$ cat config.mk
export PLATFORM = asap7
export DESIGN_NAME = instr_fetch_ctrl
export DESIGN_NICKNAME = d
export VERILOG_FILES = /design/src/rtl/fetch_pkg.sv /design/src/rtl/fetch_queue.sv /design/src/rtl/instr_fetch_ctrl.sv
export SDC_FILE = /design/constraint.sdc
export NUM_CORES = 1
export LEC_CHECK = 0
export CORE_ASPECT_RATIO = 1.75
export CORE_UTILIZATION = 50
export CORNER = WC
export CTS_CLUSTER_SIZE = 30
export DETAILED_ROUTE_END_ITERATION = 10
export DONT_BUFFER_PORTS = 1
export HOLD_SLACK_MARGIN = 12.0
export PLACE_DENSITY = 0.64
export SYNTH_ARGS = -nofsm -noshare
export SYNTH_HDL_FRONTEND = slang
export SYNTH_SLANG_ARGS = --single-unit
export TNS_END_PERCENT = 100
$ cat constraint.sdc
# times in ps, capacitances in fF
create_clock -name clk_i -period 580 [get_ports clk_i]
set_clock_uncertainty 10 [all_clocks]
set_input_delay 116 -clock clk_i [delete_from_list [all_inputs] [get_ports clk_i]]
set_output_delay 116 -clock clk_i [all_outputs]
set_load 2 [all_outputs]
$ cat src/rtl/fetch_pkg.sv
// Shared types and constants for the instruction fetch controller and its prefetch queue.
package fetch_pkg;

  typedef enum logic {
    RUN    = 1'b0,
    HALTED = 1'b1
  } fetch_state_e;

  typedef struct packed {
    logic [31:0] pc;
    logic [31:0] instr;
  } fetch_entry_t;

  localparam int FETCH_QDEPTH = 2;
  localparam int QCNT_W       = $clog2(FETCH_QDEPTH + 1);
  localparam logic [QCNT_W-1:0] QFULL = QCNT_W'(FETCH_QDEPTH);
  localparam logic [31:0] PC_STEP = 32'd4;

endpackage

$ cat src/rtl/fetch_queue.sv
// Two-entry prefetch FIFO of {pc, instr} pairs; flush overrides push and pop.
module fetch_queue
  import fetch_pkg::*;
(
  input  logic              clk_i,
  input  logic              rst_i,
  input  logic              push,
  input  logic              pop,
  input  logic              flush,
  input  fetch_entry_t      din,
  output logic [QCNT_W-1:0] count,
  output fetch_entry_t      head
);

  fetch_entry_t mem [FETCH_QDEPTH];
  logic         rd_ptr;
  logic         wr_ptr;

  always_ff @(posedge clk_i) begin
    if (rst_i || flush) begin
      count  <= '0;
      rd_ptr <= 1'b0;
      wr_ptr <= 1'b0;
    end else begin
      if (push) begin
        mem[wr_ptr] <= din;
        wr_ptr      <= ~wr_ptr;
      end
      if (pop) begin
        rd_ptr <= ~rd_ptr;
      end
      count <= count + QCNT_W'(push) - QCNT_W'(pop);
    end
  end

  // Storage is never reset, so the head is gated to keep outputs clean when empty.
  assign head = (count != '0) ? mem[rd_ptr] : '0;

endmodule

$ cat src/rtl/instr_fetch_ctrl.sv
// Fetch sequencer: owns the PC, addresses the combinational ROM and feeds decode via the prefetch queue.
//   state  | meaning
//   RUN    | fetching one instruction per cycle while the queue has room
//   HALTED | PC frozen, no fetches; queued entries still drain to decode
module instr_fetch_ctrl
  import fetch_pkg::*;
#(
  parameter int          ADDR_WIDTH = 10,
  parameter int          DATA_WIDTH = 32,
  parameter logic [31:0] RESET_PC   = 32'h0000_0000
) (
  input  logic                  clk_i,
  input  logic                  rst_i,
  output logic [ADDR_WIDTH-1:0] imem_addr_o,
  input  logic [DATA_WIDTH-1:0] imem_data_i,
  input  logic                  redirect_i,
  input  logic [31:0]           redirect_pc_i,
  input  logic                  halt_i,
  output logic                  valid_o,
  input  logic                  ready_i,
  output logic [DATA_WIDTH-1:0] instr_o,
  output logic [31:0]           pc_o,
  output logic                  halted_o
);

  fetch_state_e      state_q, state_d;
  logic [31:0]       pc_q, pc_d;
  logic              push, pop;
  logic [QCNT_W-1:0] q_count;
  fetch_entry_t      q_din, q_head;

  always_ff @(posedge clk_i) begin
    if (rst_i) begin
      state_q <= RUN;
      pc_q    <= RESET_PC;
    end else begin
      state_q <= state_d;
      pc_q    <= pc_d;
    end
  end

  assign pop = valid_o && ready_i;

  always_comb begin
    state_d = state_q;
    pc_d    = pc_q;
    push    = 1'b0;
    case (state_q)
      RUN: begin
        if (!redirect_i && halt_i) state_d = HALTED;
        push = !redirect_i && ((q_count < QFULL) || pop);
      end
      HALTED: begin
        if (redirect_i) state_d = RUN;
      end
      default: state_d = RUN;
    endcase
    // Redirect beats fetch; the low two target bits are dropped to keep word alignment.
    if (redirect_i) begin
      pc_d = redirect_pc_i & ~32'h3;
    end else if (push) begin
      pc_d = pc_q + PC_STEP;
    end
  end

  assign q_din.pc    = pc_q;
  assign q_din.instr = imem_data_i;

  fetch_queue u_queue (
    .clk_i (clk_i),
    .rst_i (rst_i),
    .push  (push),
    .pop   (pop),
    .flush (redirect_i),
    .din   (q_din),
    .count (q_count),
    .head  (q_head)
  );

  assign imem_addr_o = pc_q[ADDR_WIDTH-1:0];
  assign valid_o     = (q_count != '0);
  assign instr_o     = q_head.instr[DATA_WIDTH-1:0];
  assign pc_o        = q_head.pc;
  assign halted_o    = (state_q == HALTED);

endmodule

==> out/metrics.yaml, run 1 <==
synthesis:
  synth_async_sr_flop_share_pct: 0
  syn_area_per_cell_um2: 0.123
  synth_area_leaders: "DFFHQNx1 40%, BUFx2 9.1%, NAND2x1 8.0%"
  synthDistinctLibCells: 28
  synth_flop_cell: "DFFHQNx1"
  yosysMostFrequentCell: "DFFHQNx1"
  synthCells: 937
  seq_area_frac_synth_pct: 40.4
  synth_common_cells: "160 x DFFHQNx1, 145 x BUFx2, 106 x NAND2x1, 80 x INVx1, 72 x AO21x1"
  synth_top_area_cell: "DFFHQNx1"
  ys_ff_latch: 160
  synth_top_area_share_pct: 40.4
  yosys_warnings: 1
  mappedNetlistArea_um2: 116
worst_setup_path:
  critPathMaxFanout: 65
  worst_setup_path_end_kind: "output port"
  crit_buf_inv: 1
  path_cells: "NAND2x1 > BUFx5 > OA211x2"
  r2r_cells: 6
  crit_slowest_cell: "OA211x2"
  crit_cells: 3
  crit_family: "compound AO/OA/AOI/OAI gates"
  cp_slowest_stage_delay_ps: 102
  critPathLaunchType: "flip-flop"
  crit_required_ps: 454
  worstSetupPathType: "reg2out"
  crit_arrival_ps: 436
final_layout:
  drive_above_1_share_pct: 39.4
  antenna_cells: 0
  n_fill_cell: 1128
  final_nets: 1029
  area_growth_pct: 9.05
  multi_input_area_um2: 54.2
  instances_no_fill: 1120
  final_core_util_pct: 55.1
  regArea_um2: 46.7
detailed_routing:
  drt-initial-drc-count: 144
  ant_nets: 0
  avgViaCountPerCell: 6.87
  dr_total_vias: 7696
  routed_wl_mm: 2.36
  drc: 0
  drtPass1Iterations: 4
  post_drt_wl_per_cell_um: 2.11
clock_network:
  numCtsBuffers: 17
  clock_latency_ps: 126
  clkTransAtPathRegs_ps: 23
  cts_resized: 0
  root_buffer: "BUFx4"
  clock_sinks: 160
  cts_tree: "done"
  ctsHtreeMaxLevel: 4
  cts_buffer_depth: 2
timing:
  slew_headroom_pct: 24.0
  fin_crit_sh_pct: 96.9
  hold_violations: 0
  period_minus_slack_ps: 562
  fmax_mhz: 1780
  tightest_slew_ps: 243
  rsz0062_at_grt: "true"
  fin_tns_setup_ps: 0
  drv_slew: 0
  setup_violations: 0
global_routing:
  grt_usage_pct: 9.69
  grt_pass1_wl_mm: 3.65
  grt_start_max_net_pins: 66
  grt-ovfl-total: 0
  grt_pass1_vias: 7293
place:
  dp.cells: 964
  hpwl_mm: 1.66
  place_congestion: 0.551
  portBuffers: 0
floorplanning:
  start_util_pct: 50.5
  die_area_um2: 298
  rows: 74
  die_w_um: 13.5
  die_h_um: 22.1
  io_pins: 145
  core_area_um2: 229
pwr:
  vdd_drop_max_mv: 1.96
  power.density_nw_per_um2: 6090
  fin_total_pwr_mw: 0.767
  leakage_nw: 1520
worst_hold_path:
  hold_class: "in2reg"
  hold_path_depth: 2
run:
  drv_cap: 0
run_status:
  status: "complete, no violations"
-- routing by layer --
| metal | global-route usage, % | share of wire [%] | routed length [µm] | vias up |
|---|---|---|---|---|
| M5 | 3.16 | 3.7 | 88 | 0 |
| M3 | 22.0 | 53 | 1260 | 436 |
| M7 | 0 | 0 | 0 | - |
| M2 | 18.1 | 34 | 800 | 4080 |
| M6 | 0 | 0 | 0 | 0 |
| M4 | 3.68 | 9.0 | 213 | 92 |
| M1 | - | - | - | 3088 |
-- logic make-up (layout without fill, tap and decap cells) --
kind of cell / count (synthesis) / after routing / share of synthesized area, %
DFF: 160 / 160 / 40.4
buffers and inverters: 230 / 262 / 12.7
and+or+nand+nor: 282 / 282 / 21.8
AOI/OAI and AO/OA: 253 / 253 / 23.5
xor gates and xnor gates: 11 / 11 / 1.53
other: 1 / 4 / 0.0379
-- cells in the final DEF (no fill, tap or decap) --
cell type  netlist  layout
OAI21x1         14      14
INVx1           80      80
DFFHQNx3         0       1
OAI22x1          1       1
AO32x1          13      13
OR3x1           28      28
AO22x1          13      13
NAND2x1        106     106
OR5x1            7       7
DFFHQNx1       160     159
INVx5            0       1
OA31x2           2       2
OR4x1           19      19
NOR3x1           1       1
BUFx10           0      20
AND3x1           5       5
AO21x1          72      72
OA21x2          54      54
BUFx24           0       2
BUFx4            0       1
BUFx6f           3       4
XNOR2x2          6       6
TIELOx1          1       4
BUFx2          145     145
XOR2x2           5       5
NOR2x1          46      46
INVx3            0       4
BUFx3            2       1
BUFx5            0       2
OR2x2           10      10
AND2x2          60      60
AO221x1          2       2
AOI21x1         18      18
BUFx4f           0       2
OA211x2         63      63
AOI211x1         1       1
-- what timing repair did --
action | CTS | global route
setup buffers | 1 | 7
pin swaps | 0 | 1
hold buffers | 82 | 35
endpoints found under the setup margin | 20 | 54
endpoints found under the hold margin | 92 | 34
-- cell type report --
| cell class | instances | area share [%] |
|---|---|---|
| clock buffer | 26 | 4.22 |
| clock inverter | 5 | 0.312 |
| inverter | 80 | 2.78 |
| multi-input combinational | 546 | 43.0 |
| sequential | 160 | 37.1 |
| tap | 148 | 3.43 |
| tie | 4 | 0.139 |
| timing repair buffer | 151 | 9.08 |
-- power breakdown --
group / switching (mW) / internal (mW) / total, mW
clock network: 0.0946 / 0.153 / 0.247
registers: 0.0294 / 0.344 / 0.374
logic: 0.0649 / 0.0803 / 0.146
total: 0.189 / 0.577 / 0.767
-- stage by stage --
stage                     cell area, µm²  worst slack, ps  hold WS (ps)
after floorplan                      116             65.9          69.0
after global placement               111             89.4          70.7
after detailed placement             111             86.2          71.5
after CTS                            123             10.7          12.2
after global routing                 126            0.377          12.6
final                                126             18.3          21.6
-- registers in the layout, summed over array words and instances, names as in the netlist, named ones only --
signal,count
u_queue.count,2
pc_q,30
u_queue.wr_ptr,1
u_queue.rd_ptr,1
halted_o,1
u_queue.mem,124
-- final timing paths --
| kind | startpoint | end | slack, ps |
|---|---|---|---|
| worst max-delay path | u_queue.count[0] | pc_o[2] | 18 |
| worst min-delay path | redirect_i | pc_q[23] | 22 |
| worst min register to register | u_queue.mem[0][46] | u_queue.mem[0][46] | 71 |
| worst max register to register | pc_q[11] | pc_q[27] | 49 |
No activity file was read; power rests on OpenSTA's default activity.
==> inputs of run 2 (changes only) <==
--- a/config.mk
+++ b/config.mk
@@ -6,13 +6,14 @@
 export NUM_CORES = 1
 export LEC_CHECK = 0
 export CORE_ASPECT_RATIO = 1.75
-export CORE_UTILIZATION = 50
+export CORE_UTILIZATION = 55
 export CORNER = WC
 export CTS_CLUSTER_SIZE = 30
 export DETAILED_ROUTE_END_ITERATION = 10
 export DONT_BUFFER_PORTS = 1
 export HOLD_SLACK_MARGIN = 12.0
-export PLACE_DENSITY = 0.64
+export PLACE_DENSITY = 0.69
+export SETUP_SLACK_MARGIN = 40.0
 export SYNTH_ARGS = -nofsm -noshare
 export SYNTH_HDL_FRONTEND = slang
 export SYNTH_SLANG_ARGS = --single-unit
==> run 2 against run 1 <==
Worst setup slack better by 25 ps. Critical path depth rose by 1. Design area rose by 0.29%. Register-to-register slack better by 12 ps. Non-clock buffer count fell by 4. Flip-flop and latch count unchanged. Via count up 0.58%. Critical path type unchanged. Critical endpoint is now instr_o[24].
==> out/metrics.yaml, run 2 (same netlist as run 1, synthesis figures left out) <==
final_layout:
  largest_register_ff_count: 124  # unchanged
  final_cell_mix: "159 x DFFHQNx1, 135 x BUFx2, 106 x NAND2x1"
  regArea_um2: 46.7  # unchanged
  largest_register: "u_queue.mem"
  area_growth_pct: 9.36
  multi_input_area_um2: 54.2  # about the same
  final_nets: 1025  # -0.39%
  antenna_cells: 0  # unchanged
  n_fill_cell: 1100  # -2.5%
  drive_above_1_share_pct: 39.4  # about the same
  instances_no_fill: 1109  # -0.98%
  reg_top3: "u_queue.mem: 124 flops, pc_q: 30 flops, u_queue.count: 2 flops"
  layout_commonest_cell: "DFFHQNx1"
floorplanning:
  die_w_um: 13.0  # -4.0%
  start_util_pct: 56.0  # +5.5 points
  die_area_um2: 274  # -8.0%
  rows: 70  # -5.4%
  io_pins: 145  # unchanged
  die_h_um: 21.2  # -4.2%
  core_area_um2: 206  # -9.9%
clock_network:
  ctsHtreeMaxLevel: 4  # unchanged
  numCtsBuffers: 17  # unchanged
  clock_latency_ps: 125  # -2 ps
  root_buffer: "BUFx4"
  clkTransAtPathRegs_ps: 23  # about the same
  cts_buffer_depth: 2  # unchanged
  clock_sinks: 160  # unchanged
  cts_tree: "done"
pwr:
  p_seq_share_pct: 48.3  # -0.4 points
  clockPowerShare_pct: 32.5  # +0.3 points
  leakage_nw: 1550  # +2.0%
  pwr-share-comb_pct: 19.2  # +0.2 points
  power.density_nw_per_um2: 6130  # +0.60%
  fin_total_pwr_mw: 0.774  # +0.89%
  p_switching_mw: 0.189  # +0.15%
  switching_share_pct: 24.4  # -0.18 points
  vdd_drop_max_mv: 3.46  # +77%
  internal-power_mw: 0.584  # +1.1%
detailed_routing:
  drtPass1Iterations: 4  # unchanged
  routed_wl_mm: 2.30  # -2.6%
  wl_m2_um: 793  # -0.88%
  avgViaCountPerCell: 6.98  # +1.6%
  routed.top_layer: "M5"
  m4_length_um: 202  # -5.2%
  dr_total_vias: 7741  # +0.58%
  drc: 0  # unchanged
  ant_nets: 0  # unchanged
  post_drt_wl_per_cell_um: 2.07  # -1.6%
  drt-initial-drc-count: 170  # +18%
  wl_m3_mm: 1.23  # -2.6%
timing:
  tightest_slew_ps: 227  # -16.6 ps
  drv_slew: 0  # unchanged
  fin_tns_setup_ps: 0  # unchanged
  slew_headroom_pct: 29.2  # +5.2 points
  period_minus_slack_ps: 537  # -25.1 ps
  fmax_mhz: 1860  # +4.7%
  fin_hold_ws_ps: 20.4  # -1.18 ps
  setup_violations: 0  # unchanged
  hold_violations: 0  # unchanged
  fin_crit_sh_pct: 92.5  # -4.3 points
  rsz0062_at_grt: "true"
worst_setup_path:
  critPathMaxFanout: 33  # -49%
  r2r_cells: 6  # unchanged
  rr_endpoint: "pc_q[24]"
  path_cells: "BUFx6f > BUFx12f > NAND2x1 > OA211x2"
  crit_slowest_cell: "DFFHQNx3"
  reg2reg_from: "pc_q[11]"
  crit_arrival_ps: 411  # -25 ps
  rrSetupSlack_ps: 61  # +12 ps
  crit_path_end: "instr_o[24]"
  worst_setup_path_end_kind: "output port"
  worstSetupPathType: "reg2out"
  critPathLaunchType: "flip-flop"
  cp_slowest_stage_delay_ps: 122  # +20 ps
  crit_required_ps: 454  # about the same
global_routing:
  grt_pass1_wl_mm: 3.59  # -1.5%
  grt_usage_pct: 10.2  # +0.46 points
  grt_pass1_vias: 7309  # +0.22%
  grt-ovfl-total: 0  # unchanged
  grt_start_max_net_pins: 66  # unchanged
worst_hold_path:
  hold_class: "in2reg"
  hold_path_depth: 2  # unchanged
place:
  portBuffers: 0  # unchanged
  place_congestion: 0.531  # -3.7%
  hpwl_mm: 1.57  # -5.3%
  dp.cells: 954  # -1.0%
run_status:
  status: "complete, no violations"
run:
  drv_cap: 0  # unchanged
run 2: cell types whose count changed in the layout (fill, tap and decap cells not counted), sizes merged:
cell / previous run / this run
BUF: 177 / 174
run 2: cell type report:
type                    instances  share of cell area, %
clock inverters                 5                  0.288
repair buffers                147                   9.40
flip-flops and latches        160                   36.9
inverters                      80                   2.77
well taps                     140                   3.23
tie cells                       4                  0.138
clock buffers                  27                   4.34
multi-input cells             546                   42.9
run 2: worst min-delay path by stage:
stage / slack (ps) / end / from
finish: 20 / pc_q[25] / redirect_i
floorplan: 69 / u_queue.mem[0][42] / u_queue.mem[0][42]
CTS: 12 / u_queue.mem[0][6] / imem_data_i[6]
global route: 14 / pc_q[23] / redirect_i
global placement: 71 / u_queue.mem[0][48] / u_queue.mem[0][48]
detailed placement: 71 / u_queue.mem[0][53] / u_queue.mem[0][53]
run 2: what timing repair did:
action / in CTS / in global routing
hold buffers: 93 / 23
setup buffers: 3 / 3
resized for setup: 2 / 13
endpoints found under the setup margin: 62 / 68
pin swaps: 0 / 2
endpoints found under the hold margin: 93 / 23
gates cloned: 0 / 1
run 2: critical path: cells and delay by family (launching register included):
| family | cells | cell delay [ps] |
|---|---|---|
| flip-flops | 1 | 122 |
| AND/OR/NAND/NOR | 1 | 23 |
| buffers and inverters | 2 | 82 |
| AO/OA/AOI/OAI | 1 | 48 |
run 2: power groups by stage:
stage / Clock (mW) / Combinational (mW) / Sequential, mW
global route: 0.263 / 0.158 / 0.377
detailed placement: 0 / 0.131 / 0.383
CTS: 0.254 / 0.146 / 0.375
finish: 0.252 / 0.149 / 0.374
floorplan: 0 / 0.130 / 0.379
global placement: 0 / 0.129 / 0.382
run 2: metal layers:
| layer | track usage [%] | vias to the layer above |
|---|---|---|
| M7 | 0 | - |
| M6 | 0 | 0 |
| M5 | 3.25 | 0 |
| M4 | 3.78 | 99 |
| M3 | 22.1 | 387 |
| M2 | 20.0 | 4174 |
| M1 | - | 3081 |
run 2: metrics by stage:
| step | instance area [µm²] | util [%] | setup slack (ps) |
|---|---|---|---|
| floorplan | 116 | - | 65.9 |
| global placement | 111 | 53.7 | 88.9 |
| detailed placement | 111 | 53.7 | 85.7 |
| CTS | 124 | 60.0 | 40.2 |
| global route | 126 | 61.3 | 28.6 |
| finish | 126 | 61.3 | 43.3 |
==> inputs of run 3 (changes only) <==
--- a/config.mk
+++ b/config.mk
@@ -13,6 +13,7 @@
 export DONT_BUFFER_PORTS = 1
 export HOLD_SLACK_MARGIN = 12.0
 export PLACE_DENSITY = 0.69
+export RECOVER_POWER = 25
 export SETUP_SLACK_MARGIN = 40.0
 export SYNTH_ARGS = -nofsm -noshare
 export SYNTH_HDL_FRONTEND = slang
==> run 3 against run 2 <==
Combinational power is essentially flat. Sequential power hardly changed. Maximum frequency did not move. Final cell count unchanged. Clock power about the same. Die area did not move. Worst hold slack did not move. Sequential share of layout area hardly changed. Routed wire length did not move. Non-clock buffer count is the same.
==> out/metrics.yaml, run 3 (same netlist as run 1, synthesis figures left out) <==
worst_hold_path:
  worstHoldStart: "redirect_i"
  hold_class: "in2reg"
  min_to: "pc_q[25]"
  hold_path_depth: 2  # unchanged
final_layout:
  drive_above_1_share_pct: 39.3  # -0.10 points
  area_growth_pct: 9.33  # about the same
  antenna_cells: 0  # unchanged
  largest_register_ff_count: 124  # unchanged
  final_nets: 1025  # unchanged
  final_cell_mix: "159 x DFFHQNx1, 137 x BUFx2, 106 x NAND2x1"
  final_core_util_pct: 61.3  # about the same
  instances_no_fill: 1109  # unchanged
  reg_top3: "u_queue.mem: 124 flops, pc_q: 30 flops, u_queue.count: 2 flops"
  layout_commonest_cell: "DFFHQNx1"
  largest_register: "u_queue.mem"
floorplanning:
  rows: 70  # unchanged
  core_area_um2: 206  # unchanged
  io_pins: 145  # unchanged
  die_h_um: 21.2  # unchanged
  die_w_um: 13.0  # unchanged
  die_area_um2: 274  # unchanged
  start_util_pct: 56.0  # unchanged
detailed_routing:
  ant_nets: 0  # unchanged
  drt-initial-drc-count: 170  # unchanged
  avgViaCountPerCell: 6.98  # about the same
  dr_total_vias: 7746  # +0.065%
  routed_wl_mm: 2.30  # unchanged
  post_drt_wl_per_cell_um: 2.07  # unchanged
  drc: 0  # unchanged
  drtPass1Iterations: 4  # unchanged
timing:
  tightest_slew_ps: 227  # unchanged
  fin_hold_ws_ps: 20.4  # unchanged
  rsz0062_at_grt: "true"
  fmax_mhz: 1860  # unchanged
  slew_headroom_pct: 29.2  # unchanged
  fin_tns_setup_ps: 0  # unchanged
  drv_slew: 0  # unchanged
  hold_violations: 0  # unchanged
  setup_violations: 0  # unchanged
  period_minus_slack_ps: 537  # unchanged
  fin_crit_sh_pct: 92.5  # unchanged
worst_setup_path:
  cp_slowest_stage_delay_ps: 122  # about the same
  crit_buf_inv: 2  # unchanged
  critPathMaxFanout: 33  # unchanged
  reg2reg_from: "u_queue.count[1]"
  r2r_cells: 7  # +1
  rr_endpoint: "u_queue.mem[0][20]"
  crit_required_ps: 454  # about the same
  crit_slowest_cell: "DFFHQNx3"
  crit_arrival_ps: 411  # about the same
  crit_family: "flip-flops"
  worst_setup_path_end_kind: "output port"
  critPathLaunchType: "flip-flop"
  rrSetupSlack_ps: 47  # -13 ps
  worstSetupPathType: "reg2out"
  path_cells: "BUFx6f > BUFx12f > NAND2x1 > OA211x2"
pwr:
  power.density_nw_per_um2: 6130  # about the same
  p_switching_mw: 0.189  # about the same
  fin_total_pwr_mw: 0.774  # about the same
  switching_share_pct: 24.4  # about the same
  leakage_nw: 1540  # -0.14%
  p_seq_share_pct: 48.3  # about the same
  pwr-share-comb_pct: 19.2  # about the same
  internal-power_mw: 0.583  # about the same
  vdd_drop_max_mv: 3.46  # about the same
  clockPowerShare_pct: 32.5  # about the same
run:
  drv_cap: 0  # unchanged
global_routing:
  grt_usage_pct: 10.2  # unchanged
  use_m3_pct: 22.1  # unchanged
  grt_start_max_net_pins: 66  # unchanged
  grt_pass1_vias: 7309  # unchanged
  grt_util_m2_pct: 20.0  # unchanged
  grt_pass1_wl_mm: 3.59  # unchanged
  grtUsagem4_pct: 3.78  # unchanged
  busiest_layer: "M3"
  grt-ovfl-total: 0  # unchanged
place:
  portBuffers: 0  # unchanged
  place_congestion: 0.531  # unchanged
  dp.cells: 954  # unchanged
  hpwl_mm: 1.57  # unchanged
clock_network:
  ctsHtreeMaxLevel: 4  # unchanged
  clock_latency_ps: 125  # about the same
  cts_buffer_depth: 2  # unchanged
  root_buffer: "BUFx4"
  numCtsBuffers: 17  # unchanged
  clkTransAtPathRegs_ps: 23  # about the same
  clock_sinks: 160  # unchanged
  cts_tree: "done"
run_status:
  status: "complete, no violations"
[run 3: cell types whose count changed in the layout (fill, tap and decap cells not counted)]
cell | previous run | this run
AND3x1 | 4 | 5
BUFx2 | 135 | 137
AND3x2 | 1 | 0
BUFx3 | 4 | 2
[run 3: power groups by stage]
stage | clock (mW) | sequential, mW | combinational, mW
5_1_grt | 0.263 | 0.377 | 0.157
2_1_floorplan | 0 | 0.379 | 0.130
6_report | 0.252 | 0.374 | 0.148
3_5_place_dp | 0 | 0.383 | 0.131
3_3_place_gp | 0 | 0.382 | 0.129
4_1_cts | 0.254 | 0.375 | 0.146
[run 3: worst max-delay path by stage]
stage                     cells after the start  slack (ps)                  to        startpoint
after CTS                                     3          40            pc_o[11]  u_queue.count[0]
after detailed placement                      5          86            pc_q[27]          pc_q[11]
after global placement                        5          89            pc_q[27]          pc_q[11]
after global routing                          7          25  u_queue.mem[0][20]  u_queue.count[1]
after floorplan                               8          66  u_queue.mem[1][53]           ready_i
final                                         4          43         instr_o[24]         flip-flop
[run 3: worst reg2reg max path: stages, from the launching register on]
cell	delay, ps
DFFHQNx1	85
BUFx2	45
OA21x2	63
AND3x1	128
BUFx2	101
NOR2x1	28
AO21x1	36
BUFx2	29
[run 3: timing repair]
item,4_1_cts,5_1_grt
gates cloned,0,1
gates resized for setup,2,13
endpoints found under the setup margin,62,68
endpoints found under the hold margin,93,23
setup buffers,3,3
hold buffers,93,23
pin swaps,0,2
[run 3: layout make-up]
cell class,instances,area (µm²)
Timing Repair Buffer,147,11.9
Sequential cell,160,46.7
Inverter,80,3.50
Clock buffer,27,5.48
Multi-Input combinational cell,546,54.2
Tap cell,140,4.08
Tie cell,4,0.175
Fill cell,1100,79.9
Clock inverter,5,0.365
[run 3: routing by layer]
metal  wire (µm)  part of all wire, %
M7             0                    0
M4           201                  8.7
M5            77                  3.3
M6             0                    0
M2           793                   34
M3          1230                   53
[run 3: stage by stage]
step	worst slack [ps]	cell area [µm²]
6_report	43.3	126
5_1_grt	24.6	126
4_1_cts	40.2	124
3_5_place_dp	85.7	111
3_3_place_gp	88.9	111
2_1_floorplan	65.9	116
